`config.mk`:
```
export PLATFORM = ihp-sg13g2
export DESIGN_NAME = pattern_source_gen
export DESIGN_NICKNAME = d
export VERILOG_FILES = /design/src/rtl/pattern_source_gen.sv
export SDC_FILE = /design/constraint.sdc
export NUM_CORES = 1
export LEC_CHECK = 0
export BUFFER_PORTS_ARGS = -buffer_cell sg13g2_buf_2
export CORE_MARGIN = 24
export CORE_UTILIZATION = 60
export DETAILED_ROUTE_END_ITERATION = 10
export PLACE_DENSITY = 0.85
export SLEW_MARGIN = 20
export SYNTH_ARGS = -nofsm -noshare
export SYNTH_HDL_FRONTEND = slang
export SYNTH_SLANG_ARGS = --single-unit
```
`constraint.sdc`:
```
create_clock -name clk1280 -period 2.2 [get_ports clk1280]
set_input_delay 0.33 -clock clk1280 [delete_from_list [all_inputs] [get_ports clk1280]]
set_output_delay 0.33 -clock clk1280 [all_outputs]
set_load 0.02 [all_outputs]
```
`src/rtl/pattern_source_gen.sv`:
```
// Test-pattern source for the serial-link test path: counter, PRBS and constant
// generators behind a debounced mode select, with hold and single-word error injection.
`timescale 1ns/1ps

module pattern_source_gen #(
  parameter int                WIDTH         = 16,
  parameter int                PRBS_ORDER    = 7,
  parameter logic [WIDTH-1:0]  CONST_PATTERN = WIDTH'(16'hA5A5),
  parameter int                SEL_STABLE    = 1024
) (
  input  logic             clk1280,
  input  logic             rst,
  input  logic [1:0]       sel,
  input  logic             inj_err,
  input  logic             hold,
  output logic [WIDTH-1:0] source_out,
  output logic [1:0]       mode,
  output logic             mode_change,
  output logic [7:0]       err_count
);

  typedef enum logic [1:0] {
    MODE_CNT   = 2'd0,
    MODE_PRBS  = 2'd1,
    MODE_CONST = 2'd2,
    MODE_INV   = 2'd3
  } mode_e;

  // Second feedback tap; the first is always the MSB of the LFSR.
  localparam int TAP_B = (PRBS_ORDER == 7)  ? 5  :
                         (PRBS_ORDER == 15) ? 13 :
                         (PRBS_ORDER == 23) ? 17 : 27;

  localparam int             DB_W   = $clog2(SEL_STABLE);
  localparam logic [DB_W-1:0] DB_MAX = DB_W'(SEL_STABLE - 1);

  logic [1:0]            sel_sync1;
  logic [1:0]            sel_sync2;
  logic [1:0]            sel_cand;
  logic [DB_W-1:0]       db_cnt;
  logic [DB_W-1:0]       db_next;
  logic                  sel_diff;
  logic                  commit_now;

  logic [WIDTH-1:0]      cnt_q;
  logic [PRBS_ORDER-1:0] lfsr_q;
  logic [PRBS_ORDER-1:0] lfsr_adv;
  logic [WIDTH-1:0]      prbs_word;
  logic [WIDTH-1:0]      gen_word;
  logic                  inj_pend;
  logic                  flip_bit;

  // WIDTH LFSR steps per cycle; the first generated bit becomes the word MSB.
  always_comb begin
    logic [PRBS_ORDER-1:0] s;
    logic                  fb;
    s         = lfsr_q;
    fb        = 1'b0;
    prbs_word = '0;
    for (int i = 0; i < WIDTH; i++) begin
      fb                   = s[PRBS_ORDER-1] ^ s[TAP_B];
      prbs_word[WIDTH-1-i] = fb;
      s                    = {s[PRBS_ORDER-2:0], fb};
    end
    lfsr_adv = s;
  end

  always_comb begin
    gen_word = cnt_q;
    case (mode)
      MODE_CNT:   gen_word = cnt_q;
      MODE_PRBS:  gen_word = prbs_word;
      MODE_CONST: gen_word = CONST_PATTERN;
      MODE_INV:   gen_word = ~CONST_PATTERN;
    endcase
  end

  always_comb begin
    sel_diff   = (sel_sync2 != sel_cand);
    db_next    = (db_cnt == DB_MAX) ? DB_MAX : db_cnt + DB_W'(1);
    commit_now = !sel_diff && (db_next == DB_MAX) && (sel_cand != mode);
    // An injection that lands on a commit edge is deferred to the first new-mode word.
    flip_bit   = !commit_now && (inj_err || inj_pend);
  end

  always_ff @(posedge clk1280) begin
    if (rst) begin
      sel_sync1   <= '0;
      sel_sync2   <= '0;
      sel_cand    <= '0;
      db_cnt      <= '0;
      mode        <= MODE_CNT;
      mode_change <= 1'b0;
      cnt_q       <= '0;
      lfsr_q      <= '1;
      source_out  <= '0;
      inj_pend    <= 1'b0;
      err_count   <= '0;
    end else begin
      sel_sync1 <= sel;
      sel_sync2 <= sel_sync1;

      if (sel_diff) begin
        sel_cand <= sel_sync2;
        db_cnt   <= '0;
      end else if (commit_now) begin
        db_cnt   <= '0;
      end else begin
        db_cnt   <= db_next;
      end

      mode_change <= commit_now;
      if (commit_now) begin
        mode <= sel_cand;
      end

      if (commit_now) begin
        cnt_q  <= '0;
        lfsr_q <= '1;
      end else if (!hold) begin
        cnt_q  <= cnt_q + WIDTH'(1);
        lfsr_q <= lfsr_adv;
      end

      source_out <= gen_word ^ {{(WIDTH-1){1'b0}}, flip_bit};
      inj_pend   <= commit_now && inj_err;

      if (inj_err && (err_count != 8'hFF)) begin
        err_count <= err_count + 8'd1;
      end
    end
  end

endmodule

```
Word-level counts from Yosys, hierarchy flattened --
Cells that the tools add are included.
Storage, ports and cells: logic and storage cells 52, flip-flop bits (word level) 67, bits of input ports 6
Operators by class: equal/unequal tests 8, mux-type cells 2, reductions and logical operators 11, $add $sub $neg 3, bitwise gates (word level) 17
Operators by type and width (number):
- $pmux W16 S4 | 1
- $eq A10 B10 Y1 const B | 2
- $add A16 B1 Y16 const B | 1
- $xor A1 B1 Y1 | 16
- $xor A16 B1 Y16 | 1
- $add A10 B1 Y10 const B | 1
- $mux W10 | 1
- $add A8 B1 Y8 const B | 1
- $ne A8 B8 Y1 const B | 1
- $logic_and A1 B1 Y1 | 5
- $eq A2 B2 Y1 const B | 2
- $ne A2 B2 Y1 | 2
- $reduce_or A3 Y1 | 1
- $eq A2 B1 Y1 const B | 1
- $logic_not A1 Y1 | 2
- $logic_not A2 Y1 | 1
- $reduce_or A2 Y1 | 1
- $logic_or A1 B1 Y1 | 1

Longest topological paths before layout --
Gate-level depths: netlist of the first run.
word-level depth 8, mapped depth 8, depth with buffers taken out 5

Worst setup path before layout of the first run --
No wires, ideal clock.
path type in2reg, from in hold, to reg cnt_q[13], setup slack 0.846 ns, required time 2.080 ns, arrival time 1.234 ns, path buffers 1, stages 6, library setup time 0.120 ns, cell sequence buf_8 nand3b_1 nor4_2 nand4_1 xor2_1 nor2_2
RTL lines:
- start: declaration | line 15 | input logic hold,
- end signal: assignment | line 121 | cnt_q <= cnt_q + WIDTH'(1);
- end: declaration | line 45 | logic [WIDTH-1:0] cnt_q;

Worst setup path in the final report of the first run --
from reg db_cnt[5], to reg cnt_q[14]
On the way: word-level cells in the longest chain between the ends 6
RTL lines:
- start: declaration | line 40 | logic [DB_W-1:0] db_cnt;
- start signal: assignment | line 109 | db_cnt <= db_next;
- $add A10 B1 Y10 or $eq A10 B10 Y1 (tied branches) | line 80 | db_next = (db_cnt == DB_MAX) ? DB_MAX : db_cnt + DB_W'(1);
- $mux W10 (*) | line 80
- $eq A10 B10 Y1 (*) | line 81 | commit_now = !sel_diff && (db_next == DB_MAX) && (sel_cand != mode);
- $logic_and A1 B1 Y1 (*) (2 in a row) | line 81
- $reduce_or A2 Y1 (no source line) (*)
Every way passes the cells marked *; elsewhere a longest branch is shown, timed or not. A chain may end at the register's enable or synchronous reset.

==> results, run 1 <==
- The post-route antenna net violation count is 0.
- After detailed placement, the design holds a cell count of 431.
- The end of the worst hold path is sel_sync1[1]$_SDFF_PP0_.
- The max-fanout violation count came to 1.
- Setup violations remaining at the end of the flow were counted as 0.
- The tree is rooted in a sg13g2_buf_4.
- Entering global routing, the biggest net connects 17 pins.
- The total track usage is 0.06302.
- The mean number of vias per cell is between 5 and 6.
- The number of design rule violations left after detail routing is 0.
- The min-delay analysis places its worst path in the category in2reg.
- The number of antenna diodes is 0.
- The I/O pin count is 33.
- The number of antenna violations at the first check in global routing is 0.
- The floorplan step defined a die boundary enclosing approximately 0.022 mm2.
- Row generation in the floorplan step produced 25 rows.
- Summed over all nets, the half-perimeter wirelength after detailed placement is 6.953 mm.
- After clock tree synthesis, the setup repair step added 0 buffers.
- The number of tap cells inserted is 0.
- The critical register-to-register path endpoint is cnt_q[14]$_SDFFE_PP0N_.
- Counting instances, the worst hold path has a depth of 2.
- After layout, the design draws a total of 2.808 mW.
- Max-cap violations in this run came to 0.
- The flow ran to the end, but the final reports show violations.
- The total global routing overflow is 0.
- Dividing the synthesized area by the synthesized cell count gives 17.93 um2.
- At the worst endpoint, the required time is around 2.4 ns.
- The post-CTS clock slew at the launch and capture registers of the worst setup and hold paths is ~0.03 ns.
- The count of cells in the finished layout, fillers not included, comes to 461.
- The slack of the worst reg-to-reg path is 0.53 ns.
- The total of hold buffers inserted after clock tree synthesis is 0.
- The hold violation total from the final report is 0.
- The number of global-route vias before repair was between 2000 and 3000.
- For this block, the via count after detailed routing is 2495.
- In this run the worst path has a maximum fanout of 8.
- The number of slew-limit violations in the final report was 0.
- After technology mapping, the gate count stands at 331.
- Synthesis instantiated 30 different standard cells from the library.
- The sink count of the clock tree is 67.
- The normalized max-slew margin is 0.8650.
- The final layout contains routed wiring with a total length of 9.158 mm.
- TritonCTS created 17 clock buffers.
- On the worst path, the slowest cell contributes a delay of 0.28 ns.
- The classification of the worst setup path is reg2reg.
- The source of the worst register-to-register timing path is db_cnt[5]$_SDFF_PP0_.
- Prior to clock tree synthesis, the placed netlist has a worst setup slack of 0.5942 ns.
- The count of warnings emitted by yosys is 1.
- The first global-routing pass estimated 15.39 mm of wire.
- The floorplan step set the die height to 147.5 um.
- The clock latency on the worst-skew pair is ~0.33 ns.
- For this run, the leading register cell type out of synthesis is sg13g2_dfrbpq_1.
- The depth of the worst register-to-register path is 7.
- The net total in the final layout is 456.
- The final routed wire length divided by cell count is 19.87 um.
- The total power divided by cell area is between 300 and 400 mW/mm2.
- The ratio of final minimum period to clock period is 0.7584.
- Static timing analysis puts the maximum clock frequency at between 500 and 600 MHz.
- The starting utilization of the core area is 0.6321.
- In this run, the number of DRC markers left after iteration 0 of detailed routing was 258.
- The register bit count reported by yosys is 67.
- The layout overhead on the synthesized area is 20.02%.
- In the final layout, the share of cells above drive strength 1 is 0.1150.
- The worst-case setup margin in the final layout is 0.5315 ns.
- The post-place instance area is 0.006661 mm2.
- The maximum clock skew at final layout is roughly 0.0088 ns.
- The die extent in x is 147.5 um.
- In this run the tool buffered the top-level ports with 32 buffer cells.
- After routing, the total negative slack on setup checks comes to 0 ns.
- The hold path startpoint is sel[1].
- The number of H-tree branching levels is 4.
- In this design, the critical path's most frequently occurring cell is sg13g2_buf_1.
- The share of the Yosys chip area taken by registers is 0.5530.
- The checks that failed: max-fanout violations.
- The buffer levels on the longest clock path is 2.
- STA classifies the critical path startpoint as a register.
- Before antenna repair, the detailed router went through 4 iterations.
- The post-route minimum period is 1.669 ns.
- Setup repair after global routing left no endpoint under its margin.
- The transition at the pin with the smallest max-transition slack is between 0.3 and 0.4 ns.
- The final weighted congestion in routability-driven placement is 0.4948.
- STA classifies the critical path endpoint as a register.
- The cell with the largest stage delay on the worst path is sg13g2_a21oi_1.
- The area of all placed cells without fillers is 0.007123 mm2.
- The leakage power figure is between 150 and 200 nW.
- The quantity of gates resized following cts is 0.
- Data on the critical path arrives at its endpoint at 1.87 ns.
- The TritonCTS clock tree is built.
- The maximum ir drop on the vdd rail is ~0.0038 V.
- The netlist area before placement is 0.005935 mm2.
- In this run the standard cell core region covers ~0.0094 mm2.
- The critical path goes through and3_1 -> nand3_1 -> a21oi_1 -> a21o_1 -> buf_1 -> buf_1 -> nor2_1.
==> per-stage QoR <==
stage	util	hold slack, ns
after global routing	0.7586	0.1191
after CTS	0.7586	0.1404
after detailed placement	0.7094	0.2507
final	0.7586	0.1502
after floorplan	-	0.2464
after global placement	0.7094	0.2475
==> state kept, by name, summed over array words and instances (netlist names), 2 cells and up <==
register	flops
sel_cand	2
sel_sync2	2
lfsr_q	7
cnt_q	16
source_out	16
err_count	8
db_cnt	10
sel_sync1	2
mode	2
==> cells in the final DEF, fill, tap and decap left out, types with 17 or more instances in the layout <==
cell type        synthesis  final
sg13g2_nand2_1          22     22
sg13g2_buf_2             1     32
sg13g2_xor2_1           17     17
sg13g2_tiehi             1     67
sg13g2_nor2_1           27     27
sg13g2_buf_1            12     19
sg13g2_a21oi_1          27     27
sg13g2_o21ai_1          22     22
sg13g2_dfrbpq_1         67     67
sg13g2_xnor2_1          23     23
sg13g2_inv_1            11     24
==> worst max-delay path by stage <==
stage / cells after the start / start / to / slack [ns]
final: 7 / db_cnt[5]$_SDFF_PP0_ / cnt_q[14]$_SDFFE_PP0N_ / 0.53
after floorplan: 6 / hold / cnt_q[13]$_SDFFE_PP0N_ / 0.85
after detailed placement: 7 / db_cnt[5]$_SDFF_PP0_ / cnt_q[14]$_SDFFE_PP0N_ / 0.59
after global routing: 7 / db_cnt[5]$_SDFF_PP0_ / cnt_q[14]$_SDFFE_PP0N_ / 0.37
after global placement: 7 / db_cnt[5]$_SDFF_PP0_ / cnt_q[11]$_SDFFE_PP0N_ / 0.68
after CTS: 7 / db_cnt[5]$_SDFF_PP0_ / cnt_q[14]$_SDFFE_PP0N_ / 0.55
==> power breakdown <==
| part | internal, mW | switching [mW] | total (mW) |
|---|---|---|---|
| Sequential | 1.69 | 0.0347 | 1.72 |
| Clock | 0.564 | 0.335 | 0.899 |
| Combinational | 0.0828 | 0.105 | 0.188 |
| Total | 2.33 | 0.475 | 2.81 |
==> metal layers <==
metal | vias to the layer above | routed length [um] | track usage
Metal3 | 61 | 3965 | 0.1008
Metal5 | - | 12 | 0
Metal4 | 2 | 295 | 0.0006348
Metal1 | 1366 | - | -
Metal2 | 1066 | 4885 | 0.1570
==> synth_stat cells (3+ instances only) <==
master / count / area share
sg13g2_inv_1: 11 / 0.010
sg13g2_a221oi_1: 5 / 0.012
sg13g2_nor3_1: 11 / 0.017
sg13g2_a21o_1: 5 / 0.011
sg13g2_and3_1: 3 / 0.0064
sg13g2_buf_1: 12 / 0.015
sg13g2_nand4_1: 7 / 0.013
sg13g2_nand2b_1: 16 / 0.024
sg13g2_nand2_1: 22 / 0.027
sg13g2_nor2_2: 3 / 0.0055
sg13g2_xor2_1: 17 / 0.042
sg13g2_and2_1: 5 / 0.0076
sg13g2_buf_8: 3 / 0.012
sg13g2_nor2_1: 27 / 0.033
sg13g2_and4_1: 6 / 0.015
sg13g2_xnor2_1: 23 / 0.056
sg13g2_a21oi_1: 27 / 0.041
sg13g2_nor2b_1: 10 / 0.015
sg13g2_dfrbpq_1: 67 / 0.55
sg13g2_nand3_1: 16 / 0.024
sg13g2_o21ai_1: 22 / 0.034
==> logic make-up after synthesis <==
| kind of cell | count (synthesis) | synth area share |
|---|---|---|
| buf+inv | 28 | 0.04066 |
| xor+xnor | 40 | 0.09783 |
| compound gates | 61 | 0.1015 |
| mux | 1 | 0.003057 |
| other cells | 1 | 0.001223 |
| flops | 67 | 0.5530 |
| simple gates | 133 | 0.2027 |
==> cell type report <==
class | count | area, um2
clock buffer | 17 | 391.9
sequential | 67 | 3282
tie | 67 | 486.3
fill | 397 | 2266
inverter | 11 | 59.88
timing repair buffer | 51 | 428.2
clock inverter | 13 | 70.76
multi-input combinational | 235 | 2404
==> worst max-delay path: cells and delay by family, from the launching register on <==
| kind | cells | cell delay, ns |
|---|---|---|
| buffers and inverters | 2 | 0.40 |
| DFF | 1 | 0.24 |
| AOI/OAI and AO/OA | 2 | 0.46 |
| and+or+nand+nor | 3 | 0.45 |
(Power assumes the default switching activity.)
==> inputs of run 2 (changes only) <==
ABC_AREA = 1   (was unset)
CORE_UTILIZATION = 58   (was 60)
PLACE_DENSITY = 0.83   (was 0.85)
clock period = 1.65 ns   (was 2.2 ns; I/O delays follow)
==> results, run 2 <==
- The minimum setup slack after placement is -0.1528 ns (-0.7470 ns).
- The switching power as a share of total power is 0.1756 (+0.006449).
- Leaving out fill and tap cells, the most frequent cells in the layout are sg13g2_tiehi, sg13g2_dfrbpq_1, sg13g2_inv_1.
- The top achievable clock speed is 586.6 MHz (-2.1%).
- The TritonCTS clock tree is built.
- From synthesis to final layout, the design area changed by 28.47%.
- The area share of and/or/nand/nor cells after synthesis is 0.2266 (+0.02389).
- The number of tap cells inserted was 0 (unchanged).
- The largest family of logic cells by synthesized area is simple AND/OR/NAND/NOR gates.
- The die area is 0.02208 mm2 (+1.6%).
- The share of power burned in registers came to 0.606 (-0.007).
- The sink count of the clock tree came to 67 (unchanged).
- The clock latency on the worst-skew pair is 0.33 ns (about the same).
- The total power divided by cell area came to 501.2 mW/mm2 (+27%).
- The cell count after synthesis is 358 (+8.2%).
- The area of all placed cells without fillers came to 0.007541 mm2 (+5.9%).
- The number of max-cap violations is 0 (unchanged).
- The max-fanout violation count is 1 (unchanged).
- The final count of negative-setup-slack endpoints came to 9 (+9).
- The number of global-route vias before repair is 2712 (+4.2%).
- The number of design rule violations left after detail routing is 0 (unchanged).
- The switching power was 0.6637 mW (+40%).
- The total clock buffers created by CTS was 17 (unchanged).
- The top cell type by total area after synthesis is sg13g2_dfrbpq_1.
- The proportion of power drawn by the clock network is 0.322 (+0.002).
- The launching element type of the critical path is a register.
- The critical path data arrival time is 1.91 ns (+0.04 ns).
- The overall die height came to 148.6 um (+0.78%).
- The routed wire length came to 10.83 mm (+18%).
- The routed length on Metal3 is 4.024 mm (+1.5%).
- The ratio of final minimum period to clock period is 1.033 (+0.2748).
- The total track usage came to 0.06693 (+0.003909).
- The number of slew-limit violations in the final report is 0 (unchanged).
- The worst min-delay path category is in2reg.
- The average size of a mapped cell came to 16.40 um2 (-8.6%).
- The net total in the final layout is 521 (+14%).
- The share of the synthesized area in the top cell type is 0.5592 (+0.006147).
- The maximum fanout count along the critical path is 4 (-4).
- The post-route minimum period was 1.705 ns (+0.03632 ns).
- The most numerous cell in the Yosys netlist is sg13g2_dfrbpq_1.
- The xor and xnor fraction of the mapped netlist area came to 0.05935 (-0.03848).
- The hold violation total from the final report is 0 (unchanged).
- The total via count after detailed routing is 2773 (+11%).
- The area of the placeable core is 0.009480 mm2 (+0.97%).
- The count of warnings emitted by yosys is 1 (unchanged).
- The commonest register cell after synthesis is sg13g2_dfrbpq_1.
- The final-layout setup total negative slack is -0.2770 ns (-0.2770 ns).
- The count of different cell masters after synthesis came to 25 (-17%).
- The largest registers in the layout are cnt_q (16), source_out (16), db_cnt (10).
- The number of H-tree branching levels was 4 (unchanged).
- By count the netlist is led by sg13g2_dfrbpq_1, sg13g2_nand2_1, sg13g2_inv_1.
- The I/O pin count is 33 (unchanged).
- The total global routing overflow is 0 (unchanged).
- The HPWL after detailed placement is 7.451 mm (+7.2%).
- The pin count of the biggest net entering global routing came to 17 (unchanged).
- The maximum ir drop on the vdd rail was 0.007413 V (+97%).
- The required time reported for the critical path endpoint was 1.86 ns (-0.54 ns).
- The flow ran to the end, but the final reports show violations.
- After synthesis, the cell types taking the most area are sg13g2_dfrbpq_1, sg13g2_nand2_1, sg13g2_o21ai_1.
- The die extent in x is 148.6 um (+0.78%).
- The mean number of vias per cell was 5.272 (-2.6%).
- The multiplexer share of the synthesized area is 0 (-0.003057).
- The transition at the pin with the smallest max-transition slack is 0.3636 ns (+0.02517 ns).
- The register bit count reported by yosys came to 67 (unchanged).
- The worst-case setup margin in the final layout came to -0.05483 ns (-0.5863 ns).
- The standard-cell row count came to 25 (unchanged).
- The maximum clock skew at final layout is 0.002655 ns (-0.006174 ns).
- The final instance count without filler cells is 526 (+14%).
- The normalized max-slew margin is 0.8550 (-0.01004).
- The starting utilization of the core area came to 0.6191 (-0.01294).
- The final routed wire length divided by cell count was 20.58 um (+3.6%).
- The post-CTS clock slew at the launch and capture registers of the worst setup and hold paths came to 0.03 ns (about the same).
- STA classifies the critical path endpoint as a register.
- The leakage power figure is 169.8 nW (-6.3%).
- The worst setup path is of the reg2reg kind.
- Setup repair after global routing could not meet its margin everywhere.
- The post-route Metal2 wirelength is 6.264 mm (+28%).
- The checks that failed: max-fanout violations, negative setup slack.
- The proportion of layout cells with a drive suffix above 1 was 0.1882 (+0.07325).
- The final weighted congestion in routability-driven placement came to 0.5203 (+5.2%).
- The post-place instance area came to 0.006670 mm2 (+0.14%).
- The buffer levels on the longest clock path is 2 (unchanged).
- The total of hold buffers inserted after clock tree synthesis came to 0 (unchanged).
- The library cell used most frequently in the layout, excluding fill and tap cells, is sg13g2_tiehi.
- The netlist area before placement is 0.005870 mm2 (-1.1%).
- The internal power is 3.116 mW (+34%).
- The complex-gate fraction of the synthesized area was 0.09397 (-0.007514).
- The count of buffers from port buffering is 32 (unchanged).
- The post-route antenna net violation count is 0 (unchanged).
- The number of antenna diodes came to 0 (unchanged).
- The part of the total power dissipated in combinational logic is 0.072 (+0.005).
- The sequential-to-total area share from yosys stat is 0.5592 (+0.006147).
- The root buffer cell is sg13g2_buf_4.
- The number of search-and-repair iterations in the first detailed-routing pass is 4 (unchanged).
- The first-pass GRT wire length came to 16.55 mm (+7.5%).
- The cell total after placement is 465 (+7.9%).
- The initial detailed-routing violation count is 198 (-23%).
- The number of antenna violations at the first check in global routing is 0 (unchanged).
- The worst slack on hold paths is 0.06685 ns (-0.08337 ns).
- The Metal4 wire length is 536 um (+82%).
==> run 2: layer usage <==
metal,GRT usage,share of wire
Metal2,0.1802,0.58
Metal5,0,0
Metal3,0.09426,0.37
Metal4,0.003763,0.050
==> run 2: area by class of cell <==
| type | instances | area, um2 |
|---|---|---|
| Inverter | 40 | 232.2 |
| Timing Repair Buffer | 83 | 754.8 |
| Multi-Input combinational cell | 239 | 2319 |
| Clock inverter | 13 | 70.76 |
| Fill cell | 369 | 1940 |
| Sequential cell | 67 | 3286 |
| Clock buffer | 17 | 391.9 |
| Tie cell | 67 | 486.3 |
==> run 2: power groups by stage <==
stage	sequential (mW)	combinational [mW]	clock, mW
detailed placement	2.31	0.239	0
global placement	2.31	0.232	0
floorplan	2.30	0.190	0
finish	2.29	0.274	1.22
CTS	2.29	0.244	1.24
global route	2.29	0.300	1.32
==> run 2: per-stage QoR <==
step	total power [mW]	util
after global routing	3.910	0.7954
after global placement	2.541	0.7035
after detailed placement	2.550	0.7035
after CTS	3.769	0.7671
final	3.779	0.7954
after floorplan	2.493	-
==> run 2: logic make-up (layout without fill, tap and decap cells) <==
kind of cell,Yosys count,after routing
AO/OA/AOI/OAI,59,59
XOR/XNOR,24,24
buffers and inverters,51,153
flip-flops,67,67
other,1,67
AND/OR/NAND/NOR,156,156
==> run 2: repair_timing <==
action	in CTS	in global routing
resized for setup	2	33
hold endpoints to repair	0	0
pin swaps	3	12
setup endpoints to repair	33	38
setup buffers	16	18
==> run 2: critical path: stages (launching register included) <==
cell	delay [ns]
sg13g2_dfrbpq_2	0.20
sg13g2_nand2_2	0.05
sg13g2_nor3_2	0.10
sg13g2_nand3_1	0.09
sg13g2_buf_4	0.10
sg13g2_inv_2	0.03
sg13g2_nand3_1	0.15
sg13g2_buf_1	0.13
sg13g2_nand2_2	0.04
sg13g2_nand2_2	0.06
sg13g2_nand2_2	0.06
sg13g2_nor2_2	0.03
sg13g2_nand2_2	0.05
sg13g2_inv_4	0.03
sg13g2_nor2_2	0.11
sg13g2_nand2_2	0.15
sg13g2_buf_2	0.13
sg13g2_nor2b_1	0.06
==> run 2: path summary, 6_finish.rpt <==
| kind | start | to | slack, ns | cells past startpoint |
|---|---|---|---|---|
| worst min-delay path | sel[1] | sel_sync1[1]$_SDFF_PP0_ | 0.07 | 2 |
| worst min register to register | sel_sync1[1]$_SDFF_PP0_ | sel_sync2[1]$_SDFF_PP0_ | 0.26 | 1 |
| worst max-delay path | db_cnt[1]$_SDFF_PP0_ | db_cnt[6]$_SDFF_PP0_ | -0.05 | 17 |
| worst max register to register | db_cnt[1]$_SDFF_PP0_ | db_cnt[6]$_SDFF_PP0_ | -0.05 | 17 |
==> inputs of run 3 (changes only) <==
CORE_UTILIZATION = 60   (was 58)
CTS_BUF_LIST = sg13g2_buf_8   (was unset)
PLACE_DENSITY = 0.86   (was 0.83)
SLEW_MARGIN = unset   (was 20)
==> results, run 3 (synthesized netlist as in run 2, its figures left out) <==
- The run finished, with violations left.
- The final reports fail on max-fanout violations, negative setup slack.
- The number of H-tree branching levels is 4 (unchanged).
- The critical path data arrival time is 1.81 ns (-0.10 ns).
- The first-pass GRT wire length is 17.21 mm (+4.0%).
- The total power divided by cell area was 509.1 mW/mm2 (+1.6%).
- The maximum clock skew at final layout was 0.004359 ns (+0.001704 ns).
- The sink count of the clock tree is 67 (unchanged).
- The cell total after placement is 465 (unchanged).
- The post-route antenna net violation count was 0 (unchanged).
- The slack of the worst reg-to-reg path is -0.06 ns (about the same).
- The pin count of the biggest net entering global routing was 17 (unchanged).
- The final instance count without filler cells is 523 (-0.57%).
- The hold violation total from the final report was 0 (unchanged).
- The standard-cell row count was 25 (unchanged).
- The starting utilization of the core area is 0.6282 (+0.009017).
- The leakage power figure was 167.1 nW (-1.6%).
- The proportion of layout cells with a drive suffix above 1 is 0.1721 (-0.01613).
- Setup repair after global routing could not meet its margin everywhere.
- The mean number of vias per cell was 5.294 (+0.43%).
- The leading cell type in the layout, fill and taps excluded is sg13g2_tiehi.
- The utilization after layout is 0.8014 (+0.005952).
- The max-fanout violation count was 1 (unchanged).
- The required time reported for the critical path endpoint is 1.75 ns (-0.11 ns).
- The total track usage is 0.07115 (+0.004229).
- The area of the placeable core is 0.009344 mm2 (-1.4%).
- The number of tap cells inserted is 0 (unchanged).
- The total clock buffers created by CTS is 17 (unchanged).
- The number of antenna diodes is 0 (unchanged).
- The maximum ir drop on the vdd rail is 0.004901 V (-34%).
- The ratio of final minimum period to clock period came to 1.034 (+0.001225).
- The number of global-route vias before repair is 2658 (-2.0%).
- The total via count after detailed routing came to 2769 (-0.14%).
- The largest registers in the layout are cnt_q (16), source_out (16), db_cnt (10).
- The transition at the pin with the smallest max-transition slack is 0.3438 ns (-0.01980 ns).
- The number of search-and-repair iterations in the first detailed-routing pass is 4 (unchanged).
- TritonCTS built the clock tree.
- The total of hold buffers inserted after clock tree synthesis is 0 (unchanged).
- In this run the worst hold path is classified as in2reg.
- The number of design rule violations left after detail routing came to 0 (unchanged).
- The worst-case setup margin in the final layout is -0.05686 ns (-0.002021 ns).
- The total global routing overflow came to 0 (unchanged).
- Relative to the synthesized area, the layout overhead comes to 27.57%.
- The worst slack on hold paths is 0.1761 ns (+0.1092 ns).
- The number of antenna violations at the first check in global routing was 0 (unchanged).
- The root buffer cell is sg13g2_buf_8.
- The post-route minimum period was 1.707 ns (+0.002021 ns).
- The overall die height is 146.9 um (-1.1%).
- The routed wire length is 10.95 mm (+1.2%).
- The count of filler cells inserted in the layout is 363 (-1.6%).
- The number of slew-limit violations in the final report is 0 (unchanged).
- The total power draw is 3.812 mW (+0.87%).
- The die area is 0.02158 mm2 (-2.3%).
- The classification of the worst setup path is reg2reg.
- The buffer levels on the longest clock path was 2 (unchanged).
- The post-CTS clock slew at the launch and capture registers of the worst setup and hold paths is 0.03 ns (about the same).
- The top cell types in the final layout, fill and taps aside, are sg13g2_tiehi, sg13g2_dfrbpq_1, sg13g2_inv_1.
- The area occupied by registers is 0.003284 mm2 (about the same).
- The count of buffers from port buffering is 32 (unchanged).
- The die extent in x is 146.9 um (-1.1%).
- The net total in the final layout is 518 (-0.58%).
- The initial detailed-routing violation count is 260 (+31%).
- The launching element type of the critical path is a register.
- The final count of negative-setup-slack endpoints is 32 (+23).
- The HPWL after detailed placement is 7.622 mm (+2.3%).
- The top achievable clock speed is 585.9 MHz (-0.12%).
- The final weighted congestion in routability-driven placement is 0.5270 (+1.3%).
- The final routed wire length divided by cell count is 20.94 um (+1.8%).
- The clock latency on the worst-skew pair is 0.22 ns (-0.11 ns).
- The endpoint type of the worst setup path is a register.
- The number of max-cap violations is 0 (unchanged).
- The I/O pin count is 33 (unchanged).
- The maximum fanout count along the critical path is 7 (+3).
- The combined area of the multi-input logic cells is 0.002292 mm2 (-1.2%).
- The normalized max-slew margin came to 0.8629 (+0.007899).
run 3: cell count changes in the layout (fill, tap and decap cells not counted), moves of 2 or more:
| cell | change |
|---|---|
| sg13g2_nor3_1 | +2 |
| sg13g2_buf_4 | -2 |
| sg13g2_nand2_2 | -2 |
| sg13g2_nor3_2 | -2 |
| sg13g2_nand2_1 | +2 |
run 3: area by class of cell:
cell class	count	area share
Multi-Input combinational cell	239	0.3060
Inverter	40	0.03077
Clock buffer	17	0.05355
Timing Repair Buffer	80	0.09668
Clock inverter	13	0.009450
Tie cell	67	0.06494
Sequential cell	67	0.4386
run 3: metrics by stage:
step,area [um2],TNS (ns),worst slack [ns]
floorplan,6349,0,0.09519
global placement,6682,-0.0004690,-0.0004690
detailed placement,6682,-2.320,-0.1361
CTS,7336,0,0.006991
global route,7488,-6.146,-0.2043
finish,7488,-1.207,-0.05686
run 3: worst max-delay path: stages (launching register included):
cell,delay (ns)
sg13g2_dfrbpq_2,0.20
sg13g2_nand2_2,0.07
sg13g2_nor3_2,0.09
sg13g2_nand3_1,0.11
sg13g2_buf_1,0.11
sg13g2_nor3_2,0.12
sg13g2_nand3_1,0.14
sg13g2_buf_4,0.12
sg13g2_o21ai_1,0.06
sg13g2_nand2_1,0.11
sg13g2_nor2_2,0.07
sg13g2_nand2_2,0.09
sg13g2_inv_4,0.04
sg13g2_nor2_2,0.07
sg13g2_inv_4,0.07
sg13g2_buf_8,0.09
sg13g2_nor3_1,0.04
run 3: worst paths after layout:
check / end / start / cells after the start
worst min register to register: sel_sync2[1]$_SDFF_PP0_ / sel_sync1[1]$_SDFF_PP0_ / 1
worst max-delay path: cnt_q[1]$_SDFFE_PP0N_ / db_cnt[0]$_SDFF_PP0_ / 16
worst min-delay path: sel_sync1[0]$_SDFF_PP0_ / sel[0] / 2
worst max register to register: cnt_q[1]$_SDFFE_PP0N_ / db_cnt[0]$_SDFF_PP0_ / 16
run 3: power breakdown:
group | internal, mW | switching [mW]
combinational | 0.112 | 0.164
sequential | 2.25 | 0.0455
clock | 0.772 | 0.468
run 3: repair_timing:
action | 4_1_cts | 5_1_grt
gates cloned | 0 | 0
setup buffers | 18 | 12
pin swaps | 2 | 13
gates resized for setup | 8 | 17
endpoints found under the setup margin | 33 | 38
run 3: per-layer routing:
layer   vias to the layer above  track usage  routed length (um)
Metal2                     1200       0.1965                6190
Metal4                        2     0.001912                 693
Metal1                     1465            -                   -
Metal5                        -            0                  22
Metal3                      102      0.09819                4047
